$ cat src/rtl/mem_port_arbiter.sv
// Two-port arbiter/sequencer for the unified instruction/data memory.
// m0 = CPU port, m1 = loader/debug port; round-robin on conflict,
// fixed-latency access, one-cycle ack with captured read data.
module mem_port_arbiter #(
  parameter int unsigned ADDR_W  = 32,
  parameter int unsigned DATA_W  = 32,
  parameter int unsigned MEM_LAT = 1
) (
  input  logic              clk,
  input  logic              rst,
  input  logic              m0_req,
  input  logic              m0_we,
  input  logic [ADDR_W-1:0] m0_addr,
  input  logic [DATA_W-1:0] m0_wdata,
  output logic              m0_ack,
  output logic [DATA_W-1:0] m0_rdata,
  input  logic              m1_req,
  input  logic              m1_we,
  input  logic [ADDR_W-1:0] m1_addr,
  input  logic [DATA_W-1:0] m1_wdata,
  output logic              m1_ack,
  output logic [DATA_W-1:0] m1_rdata,
  output logic [ADDR_W-1:0] mem_addr,
  output logic [DATA_W-1:0] mem_wdata,
  output logic              mem_we,
  output logic              mem_re,
  input  logic [DATA_W-1:0] mem_rdata,
  output logic              busy
);

  localparam int unsigned CNT_W = 3;
  localparam logic [CNT_W-1:0] CNT_LAST = CNT_W'(MEM_LAT - 1);

  typedef enum logic [1:0] {IDLE, ACCESS, RESP} state_t;

  state_t              state, state_n;
  logic [CNT_W-1:0]    cnt, cnt_n;
  logic                last_gnt, last_gnt_n;
  logic                owner, owner_n;
  logic                we_reg, we_reg_n;
  logic [ADDR_W-1:0]   addr_reg, addr_reg_n;
  logic [DATA_W-1:0]   wdata_reg, wdata_reg_n;
  logic [DATA_W-1:0]   rdata_reg, rdata_reg_n;
  logic                m0_ack_n, m1_ack_n;
  logic [ADDR_W-1:0]   mem_addr_n;
  logic [DATA_W-1:0]   mem_wdata_n;
  logic                mem_we_n, mem_re_n, busy_n;
  logic                win;

  assign m0_rdata = rdata_reg;
  assign m1_rdata = rdata_reg;

  // State and registered outputs; reset aborts any transaction at once.
  always_ff @(posedge clk or posedge rst) begin
    if (rst) begin
      state     <= IDLE;
      cnt       <= '0;
      last_gnt  <= 1'b1;
      owner     <= 1'b0;
      we_reg    <= 1'b0;
      addr_reg  <= '0;
      wdata_reg <= '0;
      rdata_reg <= '0;
      m0_ack    <= 1'b0;
      m1_ack    <= 1'b0;
      mem_addr  <= '0;
      mem_wdata <= '0;
      mem_we    <= 1'b0;
      mem_re    <= 1'b0;
      busy      <= 1'b0;
    end else begin
      state     <= state_n;
      cnt       <= cnt_n;
      last_gnt  <= last_gnt_n;
      owner     <= owner_n;
      we_reg    <= we_reg_n;
      addr_reg  <= addr_reg_n;
      wdata_reg <= wdata_reg_n;
      rdata_reg <= rdata_reg_n;
      m0_ack    <= m0_ack_n;
      m1_ack    <= m1_ack_n;
      mem_addr  <= mem_addr_n;
      mem_wdata <= mem_wdata_n;
      mem_we    <= mem_we_n;
      mem_re    <= mem_re_n;
      busy      <= busy_n;
    end
  end

  // Next state; memory outputs are precomputed for the cycle being entered.
  always_comb begin
    state_n     = state;
    cnt_n       = cnt;
    last_gnt_n  = last_gnt;
    owner_n     = owner;
    we_reg_n    = we_reg;
    addr_reg_n  = addr_reg;
    wdata_reg_n = wdata_reg;
    rdata_reg_n = rdata_reg;
    m0_ack_n    = 1'b0;
    m1_ack_n    = 1'b0;
    mem_addr_n  = '0;
    mem_wdata_n = '0;
    mem_we_n    = 1'b0;
    mem_re_n    = 1'b0;
    // m1 wins if alone, or on conflict when m0 had the last grant
    win         = m1_req & (~m0_req | ~last_gnt);

    unique case (state)
      IDLE: begin
        if (m0_req || m1_req) begin
          owner_n     = win;
          last_gnt_n  = win;
          cnt_n       = '0;
          we_reg_n    = win ? m1_we    : m0_we;
          addr_reg_n  = win ? m1_addr  : m0_addr;
          wdata_reg_n = win ? m1_wdata : m0_wdata;
          state_n     = ACCESS;
          mem_addr_n  = addr_reg_n;
          mem_wdata_n = wdata_reg_n;
          mem_we_n    = we_reg_n;
          mem_re_n    = ~we_reg_n;
        end
      end
      ACCESS: begin
        cnt_n = cnt + CNT_W'(1);
        if (cnt == CNT_LAST) begin
          if (!we_reg) rdata_reg_n = mem_rdata;
          m0_ack_n = ~owner;
          m1_ack_n = owner;
          state_n  = RESP;
        end else begin
          // write strobe only in the first cycle; read enable held throughout
          mem_addr_n  = addr_reg;
          mem_wdata_n = wdata_reg;
          mem_re_n    = ~we_reg;
        end
      end
      RESP:    state_n = IDLE;
      default: state_n = IDLE;
    endcase

    busy_n = (state_n != IDLE);
  end

endmodule

$ cat config.mk
export PLATFORM = asap7
export DESIGN_NAME = mem_port_arbiter
export DESIGN_NICKNAME = d
export VERILOG_FILES = /design/src/rtl/mem_port_arbiter.sv
export SDC_FILE = /design/constraint.sdc
export NUM_CORES = 1
export LEC_CHECK = 0
export BUFFER_PORTS_ARGS = -buffer_cell BUFx2_ASAP7_75t_R
export CAP_MARGIN = 20
export CORE_MARGIN = 1.5
export CORE_UTILIZATION = 50
export CORNER = BC
export CTS_CLUSTER_SIZE = 20
export DETAILED_ROUTE_END_ITERATION = 10
export PLACE_DENSITY = 0.86
export SETUP_SLACK_MARGIN = 20.0
export SYNTH_ARGS = -nofsm -noshare
export SYNTH_HDL_FRONTEND = slang
export SYNTH_SLANG_ARGS = --single-unit
$ cat constraint.sdc
# times in ps, capacitances in fF
create_clock -name clk -period 579 [get_ports clk]
set_input_delay 57.9 -clock clk [delete_from_list [all_inputs] [get_ports clk]]
set_output_delay 57.9 -clock clk [all_outputs]
set_load 2 [all_outputs]
==> results_dict.tcl, run 1 <==
set metrics [dict create \
    ys_types 28 \
    start_util_pct 50.5 \
    final.min_clock_period_ps 298 \
    dr.pass1.iters 4 \
    setup_tns_ps 0 \
    io_pins 299 \
    hold_viol 0 \
    netlist_area_sq_um 125 \
    clock_latency_ps 64 \
    ant_nets 0 \
    portBuffers 298 \
    slowest_stage "NAND3x2" \
    grt_overflow_total 0 \
    place_congestion 0.556 \
    power_density_nw_per_um2 15600 \
    die_x_microns 18.8 \
    switching_share_pct 37.4 \
    syn-instance-count 863 \
    yosysSeqAreaShare_pct 52.6 \
    regArea_sq_um 65.6 \
    area_growth_pct 24.3 \
    cpPeakStageDelay_ps 69 \
    finalMaxSlewViolations 0 \
    crit_type "in2reg" \
    peakVddDrop_uv 5360 \
    nNetsFinal 1423 \
    seq_power_share_pct 37.3 \
    required_ps 622 \
    setup_viol 0 \
    vias 9502 \
    yosys_most_used_dff "DFFASRHQNx1" \
    wl_m3_microns 1410 \
    clock-sinks 173 \
    yosys_warnings 1 \
    ys_ff_latch 173 \
    drtIter0Drc 368 \
    tightestPinTransition_ps 227 \
    maxCapViolCount 0 \
    multi_input_comb_area_sq_um 42.3 \
    diodes 0 \
    place_hpwl_microns 2080 \
    arrival_ps 341 \
    wl_per_cell_microns 2.15 \
    avgSynthCellArea_sq_um 0.145 \
    rsz0062_at_grt "no" \
    die-area_sq_um 353 \
    grt_max_degree 93 \
    grt_pass1_wl_microns 4490 \
    drt-m2-wl_microns 971 \
    cts_setup_buffers 0 \
    p_leak_nw 68.9 \
    outcome "finished, final reports clean" \
    hold_slack_ps 3.40 \
    grtUsageTotal_pct 9.88 \
    cp_max_fo 67 \
    synthArstFlopShare_pct 100 \
    cts_tree "built" \
    fillers 1282 \
    path_cells "BUFx2, OR2x6, NAND3x2, BUFx6f, OA21x2" \
    cp-end-kind "flop" \
    cts_resized 0 \
    vias_per_cell 6.86 \
    finalCritPeriodShare_pct 51.5 \
    clkPwrFrac_pct 15.9 \
    p_int_mw 1.52 \
    ctsHoldBuffers 0 \
    fin_skew_ps 6.26 \
    cts_root_buf "BUFx4" \
    start_kind "input pin" \
    htree_levels 4 \
    drive_above_1_share_pct 40.8 \
    m4_length_microns 443 \
    cts_made_buffers 17 \
    route.detailed.drc 0 \
    row_count 58 \
    coreArea_sq_um 247 \
    clock_path_buffers 2 \
    p_switching_uw 906 \
    min_path_type "in2async" \
    grt_pass1_vias 8692 \
    max_slew_margin_pct 28.9 \
    clk_pin_slew_ps 14 \
    wl_microns 2980 \
    max_freq_mhz 3350 \
    dieHeight_microns 18.8 \
    combPwrFrac_pct 46.8 \
]
==> cell type report <==
| cell class | count | area share, % |
|---|---|---|
| Sequential cell | 173 | 42.3 |
| Multi-Input combinational cell | 414 | 27.3 |
| Clock buffer | 20 | 2.42 |
| Inverter | 172 | 4.89 |
| Tie cell | 173 | 4.88 |
| Clock inverter | 12 | 1.32 |
| Tap cell | 116 | 2.18 |
| Timing Repair Buffer | 306 | 14.7 |
==> worst paths after layout <==
path | from | to | slack, ps | cells after the start
min reg2reg | owner | owner | 42 | 1
max | m1_req | wdata_reg[21] | 281 | 5
min | rst | m0_rdata[9] | 3 | 2
max reg2reg | state[0] | wdata_reg[21] | 309 | 3
min in group clk | mem_rdata[22] | m0_rdata[22] | 5 | 2
max in group asynchronous | rst | busy | 437 | 4
==> synthesized netlist by cell type (5+ instances only) <==
library cell / instances / share of area (%)
DFFASRHQNx1: 173 / 53
INVx1: 170 / 6.0
OA21x2: 98 / 8.0
NAND2x1: 97 / 6.8
AO21x1: 67 / 4.7
OA211x2: 65 / 6.1
AO32x1: 64 / 6.0
BUFx2: 62 / 3.6
BUFx3: 26 / 1.8
BUFx6f: 9 / 1.1
AND2x2: 5 / 0.35
==> power by group through the flow <==
| stage | sequential (mW) | clock [mW] | combinational [mW] |
|---|---|---|---|
| after floorplan | 0.903 | 0 | 0.945 |
| after global placement | 0.910 | 0 | 1.12 |
| after detailed placement | 0.912 | 0 | 1.13 |
| after CTS | 0.904 | 0.385 | 1.14 |
| after global routing | 0.914 | 0.400 | 1.19 |
| final | 0.903 | 0.385 | 1.13 |
==> worst max-delay path: cells and delay by family <==
kind / cells / cell delay, ps
compound gates: 1 / 33
simple gates: 2 / 107
buf+inv: 2 / 91
==> metrics by stage <==
step / total power, mW / util [%] / area [sq um] / instances / setup WS (ps)
after floorplan: 1.85 / - / 132 / 1035 / 72.5
after global placement: 2.03 / 60.3 / 149 / 1353 / 245
after detailed placement: 2.05 / 60.4 / 149 / 1354 / 243
after CTS: 2.42 / 62.8 / 155 / 1386 / 304
after global routing: 2.50 / 62.8 / 155 / 1386 / 280
final: 2.42 / 62.8 / 155 / 1386 / 281
==> logic make-up after synthesis <==
kind of cell,after synthesis,share of synthesized area [%]
AOI/OAI and AO/OA,299,25.3
other,1,0.0351
buffers and inverters,275,13.5
xor gates and xnor gates,2,0.257
DFF,173,52.6
and+or+nand+nor,113,8.36
==> cell usage in the layout (no fill, tap or decap), types with 2 or more instances in the layout <==
cell type and n:
AO32x1 64, OAI21x1 3, BUFx6f 2, OR2x2 2, INVx1 169, INVx5 5
BUFx10 16, OA21x2 98, TIEHIx1 173, BUFx3 5, OA211x2 65, DFFASRHQNx1 173
INVx3 2, AND2x2 5, XOR2x2 2, INVx2 2, INVx4 2, CKINVDCx5p33 4
BUFx2 300, AO21x1 67, NAND2x1 97
==> metal layers <==
layer | vias up | global-route usage, % | part of all wire, %
M1 | 3441 | - | -
M7 | - | 0 | 0
M4 | 148 | 4.24 | 15
M6 | 0 | 0 | 0
M2 | 5134 | 22.0 | 33
M3 | 779 | 19.4 | 47
M5 | 0 | 3.18 | 5.4
Note: power is estimated with default switching activity, not from simulation.
==> run 2, diff against run 1 <==
==> constraint.sdc (replaced) <==
# times in ps, capacitances in fF
create_clock -name clk -period 305 [get_ports clk]
set_input_delay 30.5 -clock clk [delete_from_list [all_inputs] [get_ports clk]]
set_output_delay 30.5 -clock clk [all_outputs]
set_load 2 [all_outputs]
==> results_dict.tcl, run 2 (synthesized netlist as in run 1, its figures left out) <==
set metrics [dict create \
    fin_skew_ps 4.67 \
    area_growth_pct 32.6 \
    max_freq_mhz 4760 \
    required_ps 352 \
    portBuffers 298 \
    cts_root_buf "BUFx4" \
    finalMaxSlewViolations 0 \
    slowest_stage "DFFASRHQNx1" \
    place_congestion 0.532 \
    crit_family "flip-flops" \
    switching_share_pct 37.7 \
    max_slew_margin_pct 54.7 \
    final.min_clock_period_ps 210 \
    cp-end-kind "flop" \
    grt_overflow_total 0 \
    die_x_microns 18.8 \
    p_int_mw 2.91 \
    grt_max_degree 69 \
    setup_viol 0 \
    seq_power_share_pct 36.8 \
    r2r_slack_ps 95 \
    vias_per_cell 6.78 \
    start_kind "flop" \
    finalCritPeriodShare_pct 68.9 \
    grtUsageTotal_pct 11.0 \
    worstSetupPathDepth 3 \
    io_pins 299 \
    row_count 58 \
    vias 10400 \
    arrival_ps 258 \
    clk_pin_slew_ps 16 \
    dieHeight_microns 18.8 \
    diodes 0 \
    wl_microns 3310 \
    htree_levels 4 \
    rsz0062_at_grt "no" \
    maxCapViolCount 0 \
    crit_type "reg2reg" \
    dr.pass1.iters 4 \
    layout_common_cells "BUFx2, DFFASRHQNx1, TIEHIx1, INVx1, OA21x2" \
    clock_path_buffers 2 \
    hold_viol 0 \
    clkPwrFrac_pct 15.7 \
    finish.utilization_pct 67.0 \
    power_density_nw_per_um2 28200 \
    coreArea_sq_um 247 \
    tightestPinTransition_ps 145 \
    combPwrFrac_pct 47.5 \
    clock-sinks 173 \
    nNetsFinal 1566 \
    cp_max_fo 24 \
    drtIter0Drc 349 \
    drive_above_1_share_pct 46.8 \
    cts_made_buffers 17 \
    p_leak_nw 75.7 \
    peakVddDrop_uv 9790 \
    start_util_pct 50.5 \
    r2r-start "state[0]" \
    wl_per_cell_microns 2.17 \
    grt_pass1_wl_microns 4980 \
    setup_tns_ps 0 \
    fillers 1138 \
    die-area_sq_um 353 \
    cp_num_buf_inv 1 \
    place_hpwl_microns 2220 \
    grt_pass1_vias 9665 \
    path_cells "NAND3x2, BUFx3, OA21x2" \
    ant_nets 0 \
    cts_resized 0 \
    min_path_type "in2reg" \
    p_switching_mw 1.76 \
    min_path_cells 4 \
    outcome "finished, final reports clean" \
    holdPathEnd "m0_rdata[1]" \
    final_common_cell "BUFx2" \
    r2r_cells 3 \
    route.detailed.drc 0 \
    holdCritStartpoint "mem_rdata[1]" \
    cts_tree "built" \
    clock_latency_ps 63 \
    r2r_end "wdata_reg[10]" \
    cpPeakStageDelay_ps 62 \
]
[run 2: tightest hold or removal path: cells and delay by family]
| family | cells | cell delay (ps) |
|---|---|---|
| compound gates | 1 | 16 |
| buf+inv | 3 | 34 |
[run 2: stage by stage]
step           power [mW]  std cells  hold WS (ps)  setup WS [ps]  instance area, sq um
4_1_cts              4.66       1529          2.71           98.6                   165
2_1_floorplan        3.50       1035          35.4           47.2                   132
5_1_grt              4.81       1529         0.716           89.9                   165
3_5_place_dp         3.89       1365          42.0           91.8                   150
3_3_place_gp         3.86       1365          40.6           95.1                   150
6_report             4.67       1529          3.19           94.8                   165
[run 2: layer usage]
| metal | vias to the layer above | routed length (microns) | global-route usage [%] |
|---|---|---|---|
| M1 | 3727 | - | - |
| M2 | 5560 | 1030 | 23.9 |
| M3 | 925 | 1610 | 22.7 |
| M4 | 151 | 502 | 4.17 |
| M5 | 2 | 167 | 3.20 |
| M6 | 0 | 0 | 0 |
| M7 | - | 0 | 0 |
[run 2: layout make-up]
type | instances | area (sq um) | share of cell area, %
inverters | 172 | 7.58 | 4.58
repair buffers | 449 | 33.4 | 20.2
well taps | 116 | 3.38 | 2.05
tie cells | 173 | 7.57 | 4.58
clock buffers | 20 | 3.75 | 2.27
multi-input cells | 414 | 42.3 | 25.6
clock inverters | 12 | 1.87 | 1.13
flip-flops and latches | 173 | 65.6 | 39.7
[run 2: what timing repair did]
item | 4_1_cts | 5_1_grt
hold buffers | 132 | 0
endpoints found under the hold margin | 202 | 0
setup buffers | 0 | 0
setup endpoints to repair | 0 | 0
[run 2: how the worst max path moves through the flow]
stage	startpoint	endpoint	slack, ps
after global placement	m0_req	mem_addr[13]	95
after global routing	state[0]	wdata_reg[8]	90
final	state[0]	wdata_reg[10]	95
after detailed placement	m0_req	mem_addr[5]	92
after floorplan	rst	last_gnt	47
after CTS	state[0]	mem_wdata[26]	99
[run 2: power by group through the flow]
| stage | clock network (mW) | logic [mW] | registers, mW |
|---|---|---|---|
| final | 0.732 | 2.22 | 1.72 |
| after CTS | 0.735 | 2.21 | 1.71 |
| after global routing | 0.760 | 2.32 | 1.74 |
| after detailed placement | 0 | 2.16 | 1.73 |
| after floorplan | 0 | 1.79 | 1.71 |
| after global placement | 0 | 2.13 | 1.73 |
==> run 3, diff against run 2 <==
--- a/config.mk
+++ b/config.mk
@@ -5,14 +5,15 @@
 export SDC_FILE = /design/constraint.sdc
 export NUM_CORES = 1
 export LEC_CHECK = 0
+export ABC_AREA = 1
 export BUFFER_PORTS_ARGS = -buffer_cell BUFx2_ASAP7_75t_R
 export CAP_MARGIN = 20
 export CORE_MARGIN = 1.5
-export CORE_UTILIZATION = 50
+export CORE_UTILIZATION = 49
 export CORNER = BC
 export CTS_CLUSTER_SIZE = 20
 export DETAILED_ROUTE_END_ITERATION = 10
-export PLACE_DENSITY = 0.86
+export PLACE_DENSITY = 0.87
 export SETUP_SLACK_MARGIN = 20.0
 export SYNTH_ARGS = -nofsm -noshare
 export SYNTH_HDL_FRONTEND = slang
==> constraint.sdc (replaced) <==
# times in ps, capacitances in fF
create_clock -name clk -period 190 [get_ports clk]
set_input_delay 19 -clock clk [delete_from_list [all_inputs] [get_ports clk]]
set_output_delay 19 -clock clk [all_outputs]
set_load 2 [all_outputs]
==> results_dict.tcl, run 3 <==
set metrics [dict create \
    outcome "finished, violations left" \
    violations "negative setup slack" \
    final.min_clock_period_ps 204 \
    final_common_cell "BUFx2" \
    grt_max_degree 46 \
    arrival_ps 262 \
    yosysSeqAreaShare_pct 47.0 \
    drtIter0Drc 233 \
    required_ps 248 \
    grt_pass1_wl_microns 5930 \
    rsz0062_at_grt "yes" \
    netlist_area_sq_um 139 \
    synth-compound-area-share_pct 19.6 \
    grt_use_m4_pct 3.39 \
    maxCapViolCount 0 \
    yosys_warnings 1 \
    diodes 0 \
    grt_pass1_vias 11700 \
    power_density_nw_per_um2 44100 \
    syn-instance-count 957 \
    coreArea_sq_um 282 \
    r2r-start "state[0]" \
    synth_comb_area_leader "simple AND/OR/NAND/NOR gates" \
    clk_pin_slew_ps 14 \
    dieHeight_microns 19.9 \
    avgSynthCellArea_sq_um 0.146 \
    crit_type "reg2reg" \
    drive_above_1_share_pct 48.7 \
    max_slew_margin_pct 59.1 \
    die_x_microns 19.9 \
    holdPathEnd "mem_re" \
    cp-end-kind "flop" \
    htree_levels 4 \
    place_hpwl_microns 2480 \
    yosys_most_used_dff "DFFASRHQNx1" \
    vias_per_cell 6.44 \
    ys_types 17 \
    ys_ff_latch 173 \
    io_pins 299 \
    finalMaxSlewViolations 0 \
    finalCritPeriodShare_pct 107 \
    place_congestion 0.563 \
    vias 13300 \
    m2_usage_pct 23.1 \
    area_growth_pct 60.0 \
    synthTopCellsByArea "DFFASRHQNx1, OAI21x1, NAND3x1" \
    cts_made_buffers 17 \
    fin_cells 2059 \
    yosysMostFrequentCell "OAI21x1" \
    peakVddDrop_uv 15800 \
    p_leak_nw 112 \
    min_path_cells 6 \
    die-area_sq_um 395 \
    r2r_slack_ps -14 \
    synth.largest_area_cell "DFFASRHQNx1" \
    min_path_type "in2reg" \
    finish.utilization_pct 79.1 \
    grtUsagem3_pct 27.0 \
    clock_path_buffers 2 \
    wl_microns 4750 \
    cts_root_buf "BUFx4" \
    place_ws_ps 11.8 \
    nNetsFinal 2088 \
    hold_slack_ps 2.92 \
    max_freq_mhz 4900 \
    route.detailed.drc 0 \
    setup_tns_ps -142 \
    ys_top_cells_by_count "OAI21x1, INVx1, DFFASRHQNx1" \
    tightestPinTransition_ps 131 \
    synth_top_area_share_pct 47.0 \
    r2r_end "mem_wdata[12]" \
    synthSimpleGateAreaFrac_pct 22.9 \
    hold_viol 0 \
    cts_tree "built" \
    synthAdderAreaFrac_pct 0 \
    dr.pass1.iters 4 \
    setup_viol 16 \
    holdCritStartpoint "m0_we" \
    grtUsageTotal_pct 11.8 \
    cp_max_fo 26 \
    portBuffers 298 \
    fin_ws_ps -14.2 \
    ant_nets 0 \
    dp_cells 1498 \
    fin_skew_ps 4.62 \
    grt_overflow_total 0 \
    wl_per_cell_microns 2.31 \
    clock_latency_ps 65 \
    synth_xor_area_share_pct 0.115 \
    clock-sinks 173 \
    grt_most_used_layer "M3" \
    row_count 62 \
    r2r_cells 6 \
    start_kind "flop" \
    start_util_pct 49.4 \
    layout_common_cells "BUFx2, OAI21x1, INVx1, DFFASRHQNx1, TIEHIx1" \
    synthArstFlopShare_pct 100 \
]
==> run 3: cell type report <==
| type | count | area [sq um] |
|---|---|---|
| timing repair buffer | 861 | 70.2 |
| sequential | 173 | 65.6 |
| multi-input combinational | 517 | 62.8 |
| fill | 927 | 59.0 |
| inverter | 179 | 7.96 |
| tie | 173 | 7.57 |
| clock buffer | 23 | 4.55 |
| tap | 124 | 3.62 |
| clock inverter | 9 | 0.846 |
==> run 3: critical path, stage by stage, from the launching register on <==
cell and delay, ps:
DFFASRHQNx1 48, BUFx3 18, NOR2x2 14, BUFx3 19
BUFx16f 17, NAND3x1 38, OAI21x1 12
==> run 3: kinds of logic after synthesis <==
kind of cell	after synthesis
compound gates	235
other cells	1
simple gates	281
flops	173
xor+xnor	1
buf+inv	266
==> run 3: per-stage QoR <==
step	cell area (sq um)	total power, mW
after floorplan	147	6.30
after global placement	171	7.27
after detailed placement	171	7.35
after CTS	200	8.77
after global routing	223	10.1
final	223	9.83
==> run 3: repair_timing <==
action	in CTS	in global routing
gates cloned	0	12
pin swaps	0	13
setup buffers	1	25
hold buffers	308	183
gates resized for setup	9	82
hold endpoints to repair	194	194
endpoints found under the setup margin	96	164
==> run 3: power breakdown <==
group / switching [mW] / internal, mW / leakage, nW
Sequential: 0.239 / 2.27 / 19.6
Combinational: 3.69 / 2.37 / 87.2
Clock: 0.571 / 0.701 / 4.97
Total: 4.50 / 5.34 / 112
==> run 3: worst max-delay path by stage <==
| stage | startpoint | end | slack, ps | cells past startpoint |
|---|---|---|---|---|
| final | state[0] | mem_wdata[12] | -14 | 6 |
| after global routing | state[0] | mem_wdata[12] | -10 | 6 |
| after CTS | state[0] | mem_addr[14] | 17 | 5 |
| after detailed placement | state[0] | wdata_reg[18] | 12 | 6 |
| after global placement | state[0] | wdata_reg[26] | 15 | 6 |
| after floorplan | cnt[0] | mem_wdata[22] | 17 | 5 |
==> run 3: routing by layer <==
metal | share of wire [%] | wire length [microns] | up-vias
M6 | 0 | 0 | 0
M1 | - | - | 4693
M3 | 55 | 2600 | 1198
M2 | 27 | 1290 | 7119
M4 | 11 | 544 | 258
M5 | 6.6 | 311 | 0
M7 | 0 | 0 | -
